## config.mk

```make
export PLATFORM = ihp-sg13g2
export DESIGN_NAME = rv32_debug_loader
export DESIGN_NICKNAME = d
export VERILOG_FILES = /design/src/rtl/rv32_debug_loader.sv
export SDC_FILE = /design/constraint.sdc
export NUM_CORES = 1
export LEC_CHECK = 0
export ABC_AREA = 1
export BUFFER_PORTS_ARGS = -buffer_cell sg13g2_buf_2
export CAP_MARGIN = 20
export CORE_UTILIZATION = 48
export DETAILED_ROUTE_END_ITERATION = 8
export MAX_ROUTING_LAYER = Metal4
export PLACE_DENSITY = 0.81
export SLEW_MARGIN = 30
export SYNTH_ARGS = -nofsm -noshare
export SYNTH_HDL_FRONTEND = slang
export SYNTH_SLANG_ARGS = --single-unit
```

## constraint.sdc

```tcl
create_clock -name CPU_CLK -period 3.3 [get_ports CPU_CLK]
set_clock_uncertainty 0.2 [all_clocks]
set_input_delay 0.165 -clock CPU_CLK [delete_from_list [all_inputs] [get_ports CPU_CLK]]
set_output_delay 0.165 -clock CPU_CLK [all_outputs]
set_load 0.02 [all_outputs]
```

## src/rtl/rv32_debug_loader.sv

```systemverilog
// rv32_debug_loader: decodes a host byte stream into load/run commands and
// writes words into instruction or data RAM through the core's debug ports.
// Optional read-back verification of every written word: define LOADER_VERIFY_EN.
module rv32_debug_loader #(
  parameter int MAX_WORDS = 4096,
  parameter int ADDR_W    = 32
) (
  input  logic              CPU_CLK,
  input  logic              CPU_RST,
  input  logic              in_valid,
  input  logic [7:0]        in_data,
  output logic              in_ready,
  output logic [ADDR_W-1:0] inst_a2,
  output logic [31:0]       inst_wd2,
  output logic [3:0]        inst_we2,
  input  logic [31:0]       inst_rd2,
  output logic [ADDR_W-1:0] data_a2,
  output logic [31:0]       data_wd2,
  output logic [3:0]        data_we2,
  input  logic [31:0]       data_rd2,
  output logic              core_hold,
  output logic              busy,
  output logic              err,
  output logic [15:0]       words_written
);

  localparam logic [7:0]        CMD_CLEAR    = 8'h00;
  localparam logic [7:0]        CMD_LOAD_I   = 8'h01;
  localparam logic [7:0]        CMD_LOAD_D   = 8'h02;
  localparam logic [7:0]        CMD_RUN      = 8'h03;
  localparam logic [31:0]       LP_MAX_WORDS = 32'(MAX_WORDS);
  localparam logic [ADDR_W-1:0] LP_WORD_STEP = ADDR_W'(4);

  typedef enum logic [2:0] {
    S_CMD, S_ADDR, S_LEN, S_DATA, S_WRITE, S_VHOLD, S_VCMP
  } state_t;

  state_t            r_state;
  state_t            w_state_next;
  logic              r_started;
  logic [1:0]        r_byte_cnt;
  logic [31:0]       r_hdr_addr;
  logic [7:0]        r_count_lo;
  logic [15:0]       r_words_left;
  logic [ADDR_W-1:0] r_wr_addr;
  logic [31:0]       r_word;
  logic              r_sel_data;
  logic              r_busy;
  logic              r_err;
  logic              r_core_hold;
  logic [15:0]       r_words_written;

  logic              w_xfer;
  logic [15:0]       w_count;
  logic              w_hdr_bad;
  logic              w_last;
  logic              w_mismatch;
  logic              w_word_done;
  logic [ADDR_W-1:0] w_base;

`ifdef LOADER_VERIFY_EN
  localparam bit LP_VERIFY = 1'b1;
  assign w_mismatch = ((r_sel_data ? data_rd2 : inst_rd2) != r_word);
`else
  localparam bit LP_VERIFY = 1'b0;
  logic w_unused_rd;
  assign w_unused_rd = ^{inst_rd2, data_rd2};
  assign w_mismatch  = 1'b0;
`endif

  // Bytes are only taken in the header/data collecting states, and never in the reset cycle.
  assign in_ready = r_started &&
                    (r_state == S_CMD || r_state == S_ADDR || r_state == S_LEN || r_state == S_DATA);
  assign w_xfer   = in_valid && in_ready;

  // Count arrives low byte first; the high byte is the one on the bus at the end of LEN.
  assign w_count   = {in_data, r_count_lo};
  assign w_hdr_bad = (r_hdr_addr[1:0] != 2'b00) || ({16'd0, w_count} > LP_MAX_WORDS);
  assign w_last    = (r_words_left == 16'd1);
  assign w_base    = r_hdr_addr[ADDR_W-1:0];
  // A word is finished after its write, or after a successful readback when verifying.
  assign w_word_done = ((r_state == S_WRITE) && !LP_VERIFY) ||
                       ((r_state == S_VCMP) && !w_mismatch);

  // Both debug ports share the address/data registers; only the write enable selects the RAM.
  assign inst_a2       = r_wr_addr;
  assign data_a2       = r_wr_addr;
  assign inst_wd2      = r_word;
  assign data_wd2      = r_word;
  assign core_hold     = r_core_hold;
  assign busy          = r_busy;
  assign err           = r_err;
  assign words_written = r_words_written;

  // State register.
  always_ff @(posedge CPU_CLK or posedge CPU_RST) begin
    if (CPU_RST) r_state <= S_CMD;
    else         r_state <= w_state_next;
  end

  // Next-state decode and the single-cycle write enable pulse.
  always_comb begin
    w_state_next = r_state;
    inst_we2     = 4'h0;
    data_we2     = 4'h0;
    case (r_state)
      S_CMD:   if (w_xfer && (in_data == CMD_LOAD_I || in_data == CMD_LOAD_D)) w_state_next = S_ADDR;
      S_ADDR:  if (w_xfer && r_byte_cnt == 2'd3) w_state_next = S_LEN;
      S_LEN:   if (w_xfer && r_byte_cnt == 2'd1)
                 w_state_next = (w_hdr_bad || w_count == 16'd0) ? S_CMD : S_DATA;
      S_DATA:  if (w_xfer && r_byte_cnt == 2'd3) w_state_next = S_WRITE;
      S_WRITE: begin
        if (r_sel_data) data_we2 = 4'hF;
        else            inst_we2 = 4'hF;
        if (LP_VERIFY) w_state_next = S_VHOLD;
        else           w_state_next = w_last ? S_CMD : S_DATA;
      end
      S_VHOLD: w_state_next = S_VCMP;
      S_VCMP:  w_state_next = (w_mismatch || w_last) ? S_CMD : S_DATA;
      default: w_state_next = S_CMD;
    endcase
  end

  // Header capture, word assembly, address stepping and status flags.
  always_ff @(posedge CPU_CLK or posedge CPU_RST) begin
    if (CPU_RST) begin
      r_started       <= 1'b0;
      r_byte_cnt      <= 2'd0;
      r_hdr_addr      <= 32'd0;
      r_count_lo      <= 8'd0;
      r_words_left    <= 16'd0;
      r_wr_addr       <= '0;
      r_word          <= 32'd0;
      r_sel_data      <= 1'b0;
      r_busy          <= 1'b0;
      r_err           <= 1'b0;
      r_core_hold     <= 1'b1;
      r_words_written <= 16'd0;
    end else begin
      r_started <= 1'b1;
      case (r_state)
        S_CMD: if (w_xfer) begin
          r_byte_cnt <= 2'd0;
          case (in_data)
            CMD_CLEAR: r_err <= 1'b0;
            CMD_LOAD_I, CMD_LOAD_D: begin
              r_sel_data      <= (in_data == CMD_LOAD_D);
              r_busy          <= 1'b1;
              r_core_hold     <= 1'b1;
              r_words_written <= 16'd0;
            end
            CMD_RUN:   r_core_hold <= 1'b0;
            default:   r_err <= 1'b1;
          endcase
        end
        S_ADDR: if (w_xfer) begin
          r_hdr_addr <= {in_data, r_hdr_addr[31:8]};
          r_byte_cnt <= r_byte_cnt + 2'd1;
        end
        S_LEN: if (w_xfer) begin
          if (r_byte_cnt == 2'd0) begin
            r_count_lo <= in_data;
            r_byte_cnt <= 2'd1;
          end else begin
            r_byte_cnt   <= 2'd0;
            r_words_left <= w_count;
            r_wr_addr    <= w_base;
            if (w_hdr_bad) begin
              r_err  <= 1'b1;
              r_busy <= 1'b0;
            end else if (w_count == 16'd0) begin
              r_busy <= 1'b0;
            end
          end
        end
        S_DATA: if (w_xfer) begin
          r_word     <= {in_data, r_word[31:8]};
          r_byte_cnt <= r_byte_cnt + 2'd1;
        end
        S_WRITE: if (r_words_written != 16'hFFFF) r_words_written <= r_words_written + 16'd1;
        S_VCMP: if (w_mismatch) begin
          r_err  <= 1'b1;
          r_busy <= 1'b0;
        end
        default: ;
      endcase
      if (w_word_done) begin
        r_words_left <= r_words_left - 16'd1;
        r_wr_addr    <= r_wr_addr + LP_WORD_STEP;
        if (w_last) r_busy <= 1'b0;
      end
    end
  end

endmodule

```

; ---- Yosys cells after proc, flatten, opt, wreduce, memory -nomap -nowiden
; Index checks and enable logic that the tools add are counted.
[word_totals]
ff_bits = 146
inputBits = 75
output_inout_bits = 156
wordCells = 125
[classes]
add_sub_neg = 4
n_lt_le_gt_ge = 1
n_eq_ne = 26
muxes = 44
reduce_logical = 37
[ops]
columns = cell, count
row1 = 32-bit two-way mux, 4
row2 = 16-bit two-way mux, 7
row3 = "32-bit by 3-bit adder with 32-bit output, second input constant", 1
row4 = 16-bit case mux with 2 select lines, 1
row5 = 3-bit case mux with 6 select lines, 1
row6 = "16-bit by 1-bit adder with 16-bit output, second input constant", 1
row7 = "16-bit by 1-bit equality test with 1-bit output, second input constant", 1
row8 = "8-bit by 2-bit equality test with 1-bit output, second input constant", 2
row9 = "16-bit by 13-bit greater-than comparator with 1-bit output, second input constant", 1
row10 = 16-bit zero test, 1
row11 = 4-bit two-way mux, 4
row12 = "16-bit != test, second input constant", 1
row13 = "16-bit by 1-bit subtractor with 16-bit output, second input constant", 1
row14 = "2-bit by 1-bit != test with 1-bit output, second input constant", 7
row15 = 1-bit two-way mux, 13
row16 = 3-bit two-way mux, 4
row17 = "2-bit != test, second input constant", 6
row18 = 3-bit AND reduction, 4
row19 = 4-bit AND reduction, 3
row20 = 2-bit nonzero test, 6
row21 = 2-bit two-way mux, 5
row22 = "3-bit equality test, second input constant", 3
row23 = "8-bit by 1-bit equality test with 1-bit output, second input constant", 1
row24 = 8-bit zero test, 1
row25 = other kinds (16), 33

; ---- Logic depth before layout (Yosys ltp)
; Gate-level depths: netlist of run 1.
[depth]
ltp_word = 10
mapped_depth = 25
ltp_nobuf = 25

; ---- Worst setup path before layout of run 1
; Ideal clock, no wire load.
[synth_timing]
path_kind = reg2reg
from = reg r_wr_addr[2] (netlist: data_a2[2])
to = reg r_wr_addr[31] (netlist: data_a2[31])
setup_ns = 0.118
t_arrival_ns = 1.968
t_required_ns = 2.982
setup_slack_ns = 1.013
stages_incl_launch_ff = 15
path_buffers = 0
period_less_slack_ns = 2.287
path_cell_list = dfrbpq_1 > nand2_2 > nor3_2 > nand4_1 > nor3_2 > nand4_1 > nor3_2 > nand4_1 > nor3_2 > nand3_1 > nor3_2 > nand2_2 > nand2_2 > nand3_1 > nand2_1
[synth_between]
elab_chain_cells = 2
[synth_lines]
columns = element, line_no
row1 = from (decl), 45  ; logic [ADDR_W-1:0] r_wr_addr;
row2 = from (signal assigned), 167  ; r_wr_addr <= w_base;
row3 = from (signal assigned), 189  ; r_wr_addr <= r_wr_addr + LP_WORD_STEP;
row4 = 32-bit by 3-bit adder with 32-bit output, 189
row5 = 32-bit two-way mux, 187  ; if (w_word_done) begin
; Every way passes these cells.
; A chain may end at the register's enable or synchronous reset.

; ---- Final worst setup path of run 1
; Same ends and word-level chain as after synthesis.

==> results of run 1 <==
## synthesized netlist by cell type (2+ instances only)
cell | number | share of area
a21oi_1 | 72 | 0.050
a221oi_1 | 3 | 0.0034
inv_2 | 2 | 0.0011
dfrbpq_1 | 146 | 0.55
a22oi_1 | 22 | 0.018
nor2b_1 | 6 | 0.0042
and2_1 | 2 | 0.0014
nand2_2 | 5 | 0.0042
nor3_1 | 8 | 0.0056
nor3_2 | 5 | 0.0063
nand3_1 | 44 | 0.031
xnor2_1 | 3 | 0.0034
nand2_1 | 117 | 0.066
o21ai_1 | 90 | 0.063
nand2b_1 | 12 | 0.0084
mux2_1 | 9 | 0.013
nand4_1 | 10 | 0.0084
buf_1 | 101 | 0.057
nor4_1 | 3 | 0.0025
nor2_1 | 80 | 0.045
inv_1 | 115 | 0.048
## layer usage
layer,GRT usage,wire length [µm]
Metal2,0.215,13400
Metal3,0.144,12100
Metal4,0.00660,975
Metal5,-,0
## registers in the layout, indices dropped and copies added (netlist names)
name and cells:
data_wd2 32, r_state 3, r_started 1, core_hold 1, r_sel_data 1, r_count_lo 8, r_hdr_addr 32, busy 1
r_words_left 16, data_a2 32, err 1, words_written 16, r_byte_cnt 2
## cells in the final DEF (no fill, tap or decap), types with 6 or more instances in the layout
master,instances
buf_16,16
mux2_1,9
nor2_1,80
nor2b_1,6
inv_1,129
nand3_1,44
o21ai_1,90
dlygate4sd3_1,10
nand4_1,10
a22oi_1,22
buf_8,33
nand2_1,117
nand2b_1,12
buf_1,66
nor3_1,8
dfrbpq_1,146
buf_2,166
a21oi_1,72
## area by class of cell
| class | count | area, µm² | share of cell area |
|---|---|---|---|
| flip-flops and latches | 146 | 7150 | 0.449 |
| multi-input cells | 496 | 4380 | 0.275 |
| repair buffers | 242 | 2150 | 0.135 |
| clock buffers | 49 | 1500 | 0.0945 |
| inverters | 117 | 640 | 0.0403 |
| clock inverters | 14 | 76.2 | 0.00479 |
| tie cells | 1 | 7.26 | 0.000456 |
## how the worst max path moves through the flow
stage                    start     endpoint  slack (ns)  cells past startpoint
finish              data_a2[2]  data_a2[31]        0.60                     14
global route        data_a2[2]  data_a2[31]        0.32                     13
CTS                 data_a2[2]  data_a2[31]        0.62                     14
detailed placement  data_a2[2]  data_a2[31]        0.64                     14
global placement    data_a2[2]  data_a2[31]        0.70                     14
floorplan              CPU_RST         busy        0.24                      1
## what timing repair did
item | in CTS | in global routing
hold endpoints to repair | 40 | 0
setup endpoints to repair | 0 | 0
hold buffers | 10 | 0
## cell families after synthesis
family | Yosys count | share of synthesized area
xor gates and xnor gates | 3 | 0.00336
AOI/OAI and AO/OA | 188 | 0.136
and+or+nand+nor | 296 | 0.186
buffers and inverters | 220 | 0.109
DFF | 146 | 0.552
muxes | 9 | 0.0126
other | 1 | 0.000560
## stage by stage
step / hold WS (ns) / power, mW / cells / util
after floorplan: 0.0644 / 5.32 / 863 / -
after global placement: 0.0787 / 6.08 / 992 / 0.533
after detailed placement: 0.0943 / 6.15 / 992 / 0.533
after CTS: 0.101 / 8.26 / 1065 / 0.598
after global routing: 0.125 / 8.64 / 1065 / 0.598
final: 0.101 / 8.23 / 1065 / 0.598
## power groups by stage
stage	sequential [mW]	clock, mW	combinational (mW)
after global routing	4.01	2.18	2.45
after detailed placement	3.94	0	2.21
after floorplan	4.06	0	1.26
after CTS	3.93	2.09	2.24
after global placement	3.92	0	2.16
final	3.93	2.07	2.23
## worst min-delay path, cell delays in order, from the launching register on
cell	delay (ns)
dfrbpq_1	0.18
o21ai_1	0.04
a22oi_1	0.05
==> impl_metrics.json, run 1 <==
{
  "status": "complete, but fails checks",
  "violations": "max-fanout violations",
  "cp-end-kind": "flip-flop",
  "drtIter0Drc": 416,
  "diodes": 0,
  "hp-class": "flip-flop to flip-flop",
  "port-buffer-count": 166,
  "reg2reg_from": "data_a2[2]",
  "die_w_um": 199,
  "cp-start-kind": "flip-flop",
  "comb_power_share": 0.271,
  "rr_endpoint": "data_a2[31]",
  "cts_buffers": 49,
  "antenna_found_initial": 0,
  "finalCritPeriodShare": 0.819,
  "hold-path-endpoint": "busy",
  "cts.sinks": 146,
  "hold_depth": 2,
  "seq_area_frac_synth": 0.552,
  "clockRootBuffer": "buf_8",
  "start_util": 0.487,
  "wl_per_cell_um": 24.9,
  "ys_seq_elements": 146,
  "path_common_cell": "nor3_2",
  "setup_ws_ns": 0.597,
  "via_per_inst": 5.82,
  "postSynthAreaPerCell_um2": 15.0,
  "cts_setup_buffers": 0,
  "slowest_stage": "nand3_1",
  "p_seq_frac": 0.477,
  "fanout_violations": 1,
  "switching_power_mw": 2.43,
  "htreeDepth": 5,
  "grt_pass1_wl_um": 41500,
  "ys_warn_count": 1,
  "dominantRegCellSynth": "dfrbpq_1",
  "reg2reg_slack_ns": 0.60,
  "rr_worst_depth": 14,
  "syn-num-nets": 938,
  "ctsResizeCount": 0,
  "critPathMaxStageDelay_ns": 0.27,
  "vias": 6196,
  "dp_slack_ns": 0.642,
  "cts.reportedPaths.clkPinSlew_ns": 0.03,
  "die-area_um2": 39700,
  "swShare": 0.296,
  "netlist_instances": 863,
  "gp_congestion": 0.684,
  "cp.buffers_inverters": 0,
  "detail_route.drc_violations": 0,
  "dpl-instance-area_um2": 14200,
  "arrival_ns": 2.75,
  "grt_max_degree": 17,
  "n_tap_cell": 0,
  "clockBufferDepth": 3,
  "fp.coreArea_um2": 26600,
  "p_per_area_nw_per_um2": 517,
  "ant_nets": 0,
  "cap_violations": 0,
  "nFillCells": 1340,
  "ir_drop_mv": 11.6,
  "p_leak_nw": 790,
  "max_slew_margin": 0.859,
  "insertion_delay_ns": 0.37,
  "ys_types": 29,
  "rsz0062_at_grt": "no",
  "nNetsFinal": 1128,
  "track_usage": 0.124,
  "syn_area_um2": 12900,
  "clock_power_share": 0.252,
  "grt_overflow": 0,
  "wirelength_um": 26500,
  "firstDrtPassIters": 5,
  "die_y_um": 199,
  "worstPathRequired_ns": 3.35,
  "finalInstanceArea_um2": 15900,
  "hold_start": "busy",
  "p_int_mw": 5.79,
  "top_level_ports": 231,
  "dpl.hpwl_um": 19900,
  "path_delay_family": "simple AND/OR/NAND/NOR gates",
  "grt_pass1_vias": 6298,
  "rows": 43,
  "area_delta_synth_final_pct": 22.9,
  "slew_violations": 0,
  "finalSetupTns_ns": 0,
  "drive_above_1_share": 0.214,
  "path_max_fanout": 5,
  "crit_chain": "nand2_2 -> nor3_2 -> nand4_1 -> nor3_2 -> nand4_1 -> nor3_2 -> nand4_1 -> nor3_2 -> nand3_1 -> nor3_2 -> nand2_2 -> nand2_2 -> nand3_1 -> nand2_1",
  "finalHoldViolCount": 0,
  "crit_type": "flip-flop to flip-flop",
  "worst_pin_slew_ns": 0.354,
  "tritoncts": "built",
  "max_freq_mhz": 370,
  "setup_viol": 0,
  "timing.final.crit_period_ns": 2.70
}
Note: power is estimated with default switching activity, not from simulation.
==> run 2, diff against run 1 <==
--- a/config.mk
+++ b/config.mk
@@ -5,13 +5,13 @@
 export SDC_FILE = /design/constraint.sdc
 export NUM_CORES = 1
 export LEC_CHECK = 0
-export ABC_AREA = 1
+export ABC_AREA = 0
 export BUFFER_PORTS_ARGS = -buffer_cell sg13g2_buf_2
 export CAP_MARGIN = 20
-export CORE_UTILIZATION = 48
+export CORE_UTILIZATION = 53
 export DETAILED_ROUTE_END_ITERATION = 8
 export MAX_ROUTING_LAYER = Metal4
-export PLACE_DENSITY = 0.81
+export PLACE_DENSITY = 0.84
 export SLEW_MARGIN = 30
 export SYNTH_ARGS = -nofsm -noshare
 export SYNTH_HDL_FRONTEND = slang
==> constraint.sdc (replaced) <==
create_clock -name CPU_CLK -period 2.6 [get_ports CPU_CLK]
set_clock_uncertainty 0.2 [all_clocks]
set_input_delay 0.13 -clock CPU_CLK [delete_from_list [all_inputs] [get_ports CPU_CLK]]
set_output_delay 0.13 -clock CPU_CLK [all_outputs]
set_load 0.02 [all_outputs]
==> run 2 against run 1 <==
  * The run still ends with max-fanout violations unresolved
  * Highest routed layer unchanged
  * Final cell count fell by 9.9%
  * Final area is 2.6% higher
  * Non-clock buffer count rose by 3
==> impl_metrics.json, run 2 <==
{
  "violations": "max-fanout violations",
  "worst_pin_slew_ns": 0.495,
  "grt_overflow": 0,
  "dp_cells": 883,
  "clockBufferDepth": 3,
  "wl_per_cell_um": 30.4,
  "p_per_area_nw_per_um2": 433,
  "track_usage": 0.141,
  "antenna_found_initial": 0,
  "tritoncts": "built",
  "setup_ws_ns": 0.318,
  "final_cell_mix": "169 x buf_2, 146 x dfrbpq_1, 79 x mux2_1",
  "ant_nets": 0,
  "grt_pass1_wl_um": 44400,
  "firstDrtPassIters": 5,
  "final_common_cell": "buf_2",
  "ys_types": 36,
  "grt_pass1_vias": 6197,
  "multi_input_area_um2": 5160,
  "nFillCells": 1123,
  "detail_route.drc_violations": 0,
  "nNetsFinal": 1023,
  "max_slew_margin": 0.803,
  "arrival_ns": 1.95,
  "finalCritPeriodShare": 0.878,
  "postSynthAreaPerCell_um2": 17.5,
  "die-area_um2": 37800,
  "fanout_violations": 1,
  "syn-num-nets": 845,
  "reg2reg_from": "r_state[2]",
  "finalInstanceArea_um2": 16300,
  "ys_warn_count": 1,
  "cp-start-kind": "flip-flop",
  "insertion_delay_ns": 0.37,
  "wirelength_um": 29200,
  "synth_top_cell_by_area": "dfrbpq_1",
  "dpl-instance-area_um2": 14500,
  "cts_setup_buffers": 0,
  "via_per_inst": 6.54,
  "netlist_instances": 770,
  "slew_violations": 0,
  "diodes": 0,
  "ir_drop_mv": 6.92,
  "timing.final.crit_period_ns": 2.28,
  "clockRootBuffer": "buf_8",
  "finalSetupTns_ns": 0,
  "fp.coreArea_um2": 24600,
  "die_y_um": 194,
  "drtIter0Drc": 471,
  "dpl.hpwl_um": 20800,
  "max_freq_mhz": 438,
  "cts_buffers": 49,
  "port-buffer-count": 166,
  "crit_type": "flip-flop to primary output",
  "hold_start": "r_hdr_addr[7]",
  "dominantRegCellSynth": "dfrbpq_1",
  "gp_congestion": 0.626,
  "cts.sinks": 146,
  "hold_depth": 2,
  "grt_max_degree": 17,
  "finalHoldViolCount": 0,
  "holdBufCountCts": 14,
  "fin_hold_ws_ns": 0.0859,
  "synthTopCellsByCount": "146 x dfrbpq_1, 99 x buf_1, 79 x mux2_1",
  "status": "complete, but fails checks",
  "reg2reg_slack_ns": 0.45,
  "rr_endpoint": "r_count_lo[3]",
  "synthMostInstantiatedCell": "dfrbpq_1",
  "dp_slack_ns": 0.686,
  "path_max_fanout": 8,
  "start_util": 0.547,
  "area_delta_synth_final_pct": 21.3,
  "worstSetupStartpoint": "r_state[0]",
  "n_tap_cell": 0,
  "rsz0062_at_grt": "no",
  "final_util": 0.663,
  "cts.reportedPaths.clkPinSlew_ns": 0.02,
  "vias": 6279,
  "setup_viol": 0,
  "ctsResizeCount": 0,
  "hp-class": "flip-flop to flip-flop",
  "worstPathRequired_ns": 2.27,
  "regArea_um2": 7150,
  "synth_top_area_share": 0.531,
  "htreeDepth": 5,
  "seq_area_frac_synth": 0.531,
  "die_w_um": 194,
  "rows": 41,
  "top_level_ports": 231,
  "rr_worst_depth": 7,
  "total_power_mw": 7.07,
  "p_leak_nw": 647,
  "crit_end": "inst_we2[1]",
  "cap_violations": 0,
  "synth.area.top_cells": "dfrbpq_1 53%, mux2_1 11%, buf_1 5.3%",
  "drive_above_1_share": 0.234,
  "stdcell_count": 960,
  "syn_area_um2": 13500,
  "ys_seq_elements": 146,
  "cp-end-kind": "primary output"
}
run 2: worst min path at each step:
stage | to | slack [ns]
after floorplan | r_count_lo[3] | 0.03
after global placement | r_words_left[9] | 0.08
after detailed placement | data_a2[7] | 0.08
after CTS | data_a2[7] | 0.09
after global routing | r_words_left[6] | 0.11
final | data_a2[7] | 0.09
run 2: cell families (layout without fill, tap and decap cells):
family,count (synthesis),count (layout),synth area share
AND/OR/NAND/NOR,256,256,0.176
buffers and inverters,158,348,0.0849
flip-flops,146,146,0.531
AO/OA/AOI/OAI,124,124,0.0947
multiplexers,79,79,0.106
XOR/XNOR,6,6,0.00647
other,1,1,0.000539
run 2: critical path, stage by stage, from the launching register on:
cell      delay, ns
dfrbpq_1       0.19
buf_1          0.14
nor2b_1        0.35
nand2b_1       0.37
buf_1          0.22
nor2_1         0.16
buf_2          0.15
run 2: layout make-up:
cell class,count,area share
Multi-Input combinational cell,465,0.316
Tie cell,1,0.000444
Clock buffer,49,0.0921
Sequential cell,146,0.438
Clock inverter,14,0.00467
Inverter,40,0.0134
Timing Repair Buffer,245,0.135
run 2: metal layers:
metal,up-vias,global-route usage,routed length (µm)
Metal2,2949,0.269,15900
Metal5,-,-,0
Metal1,3126,-,-
Metal3,204,0.150,12100
Metal4,0,0.00118,1170
run 2: power breakdown:
| group | internal [mW] | total, mW | switching [mW] |
|---|---|---|---|
| clock network | 1.84 | 2.65 | 0.807 |
| registers | 3.39 | 3.61 | 0.219 |
| logic | 0.360 | 0.808 | 0.448 |
==> run 3, diff against run 2 <==
--- a/config.mk
+++ b/config.mk
@@ -8,10 +8,11 @@
 export ABC_AREA = 0
 export BUFFER_PORTS_ARGS = -buffer_cell sg13g2_buf_2
 export CAP_MARGIN = 20
-export CORE_UTILIZATION = 53
+export CORE_UTILIZATION = 54
+export CTS_BUF_LIST = sg13g2_buf_4 sg13g2_buf_8
 export DETAILED_ROUTE_END_ITERATION = 8
 export MAX_ROUTING_LAYER = Metal4
-export PLACE_DENSITY = 0.84
+export PLACE_DENSITY = 0.85
 export SLEW_MARGIN = 30
 export SYNTH_ARGS = -nofsm -noshare
 export SYNTH_HDL_FRONTEND = slang
==> run 3 against run 2 <==
  * The flow still finishes with violations (max-fanout violations)
  * First-iteration DRC count shrank 8.9%
  * Critical endpoint is now data_a2[29]
  * Worst hold slack is essentially flat
  * Critical path type is now flip-flop to flip-flop
  * Largest cell class unchanged
  * Non-clock buffer count is the same
  * Wire length up 1.5%
  * Highest routed layer unchanged
  * Sequential share of layout area increased by 1.0 points
==> impl_metrics.json, run 3 (same netlist as run 2, synthesis figures left out) <==
{
  "port-buffer-count": 166,
  "rows": 41,
  "cp-start-kind": "flip-flop",
  "cap_violations": 0,
  "cts_buffers": 49,
  "ctsResizeCount": 0,
  "firstDrtPassIters": 5,
  "violations": "max-fanout violations",
  "path_max_fanout": 6,
  "antenna_found_initial": 0,
  "timing.final.crit_period_ns": 1.92,
  "grt_max_degree": 17,
  "clockRootBuffer": "buf_8",
  "cts_setup_buffers": 0,
  "dp_cells": 885,
  "worst_pin_slew_ns": 0.702,
  "finalCritPeriodShare": 0.737,
  "die-area_um2": 37200,
  "gp_congestion": 0.694,
  "tritoncts": "built",
  "p_int_mw": 5.14,
  "clock_power_share": 0.326,
  "n_tap_cell": 0,
  "grt_overflow": 0,
  "via_per_inst": 6.55,
  "top_level_ports": 231,
  "htreeDepth": 5,
  "clockBufferDepth": 3,
  "cp-end-kind": "flip-flop",
  "p_leak_nw": 645,
  "ant_nets": 0,
  "insertion_delay_ns": 0.31,
  "fanout_violations": 1,
  "diodes": 0,
  "ir_drop_mv": 6.77,
  "arrival_ns": 1.88,
  "hp-class": "flip-flop to flip-flop",
  "nNetsFinal": 1023,
  "wl_per_cell_um": 30.8,
  "p_seq_frac": 0.552,
  "grt_pass1_wl_um": 44800,
  "holdBufCountCts": 12,
  "setup_viol": 0,
  "finalInstanceArea_um2": 16000,
  "slew_violations": 0,
  "fp.coreArea_um2": 24400,
  "cts.reportedPaths.clkPinSlew_ns": 0.03,
  "p_per_area_nw_per_um2": 408,
  "drtIter0Drc": 429,
  "die_w_um": 193,
  "switching_power_mw": 1.38,
  "vias": 6292,
  "swShare": 0.212,
  "nFillCells": 1131,
  "dpl.hpwl_um": 21400,
  "drive_above_1_share": 0.234,
  "grt_pass1_vias": 6226,
  "track_usage": 0.144,
  "max_slew_margin": 0.720,
  "rsz0062_at_grt": "no",
  "comb_power_share": 0.122,
  "finalSetupTns_ns": 0,
  "final_common_cell": "buf_2",
  "max_freq_mhz": 522,
  "finalHoldViolCount": 0,
  "cts.sinks": 146,
  "final_cell_mix": "169 x buf_2, 146 x dfrbpq_1, 79 x mux2_1",
  "die_y_um": 193,
  "detail_route.drc_violations": 0,
  "crit_type": "flip-flop to flip-flop",
  "start_util": 0.552,
  "area_delta_synth_final_pct": 18.6,
  "worstPathRequired_ns": 2.56,
  "dpl-instance-area_um2": 14500,
  "stdcell_count": 960,
  "status": "complete, but fails checks",
  "wirelength_um": 29600
}
-- run 3: path summary, 6_finish.rpt --
kind,cells past startpoint,slack (ns),startpoint,end
worst max-delay path,5,0.68,data_a2[17],data_a2[29]
worst min-delay path,2,0.09,r_hdr_addr[3],data_a2[3]
worst max register to register,5,0.68,data_a2[17],data_a2[29]
worst min register to register,2,0.09,r_hdr_addr[3],data_a2[3]
max in group asynchronous,6,1.21,CPU_RST,data_wd2[10]
min in group asynchronous,3,0.26,CPU_RST,data_a2[30]
-- run 3: routing by layer --
layer	vias up	routed length, µm	GRT usage
Metal1	3126	-	-
Metal2	2939	16000	0.279
Metal3	227	12400	0.152
Metal4	0	1220	0.000480
Metal5	-	0	-
-- run 3: worst max-delay path, stage by stage (launching register included) --
cell	delay, ns
dfrbpq_1	0.24
and4_1	0.21
nand4_1	0.37
nor4_1	0.45
a21o_1	0.21
nand4_1	0.09
-- run 3: stage by stage --
step	utilization	worst slack [ns]	hold slack [ns]	power, mW
after floorplan	-	0.791	0.0256	4.12
after global placement	0.596	0.762	0.0763	4.37
after detailed placement	0.596	0.698	0.0767	4.40
after CTS	0.654	0.711	0.0835	6.52
after global routing	0.654	0.541	0.103	6.73
final	0.654	0.683	0.0863	6.52
-- run 3: cell type report --
type	instances	area, µm²	area share
Clock buffer	49	1160	0.0724
Clock inverter	14	76.2	0.00477
Inverter	40	220	0.0138
Multi-Input combinational cell	465	5160	0.323
Sequential cell	146	7150	0.448
Tie cell	1	7.26	0.000455
Timing Repair Buffer	245	2190	0.137
-- run 3: power by group through the flow --
stage	registers [mW]	clock network, mW	logic [mW]
5_1_grt	3.63	2.23	0.866
2_1_floorplan	3.60	0	0.523
4_1_cts	3.60	2.12	0.799
3_3_place_gp	3.61	0	0.758
3_5_place_dp	3.62	0	0.780
6_report	3.60	2.12	0.796
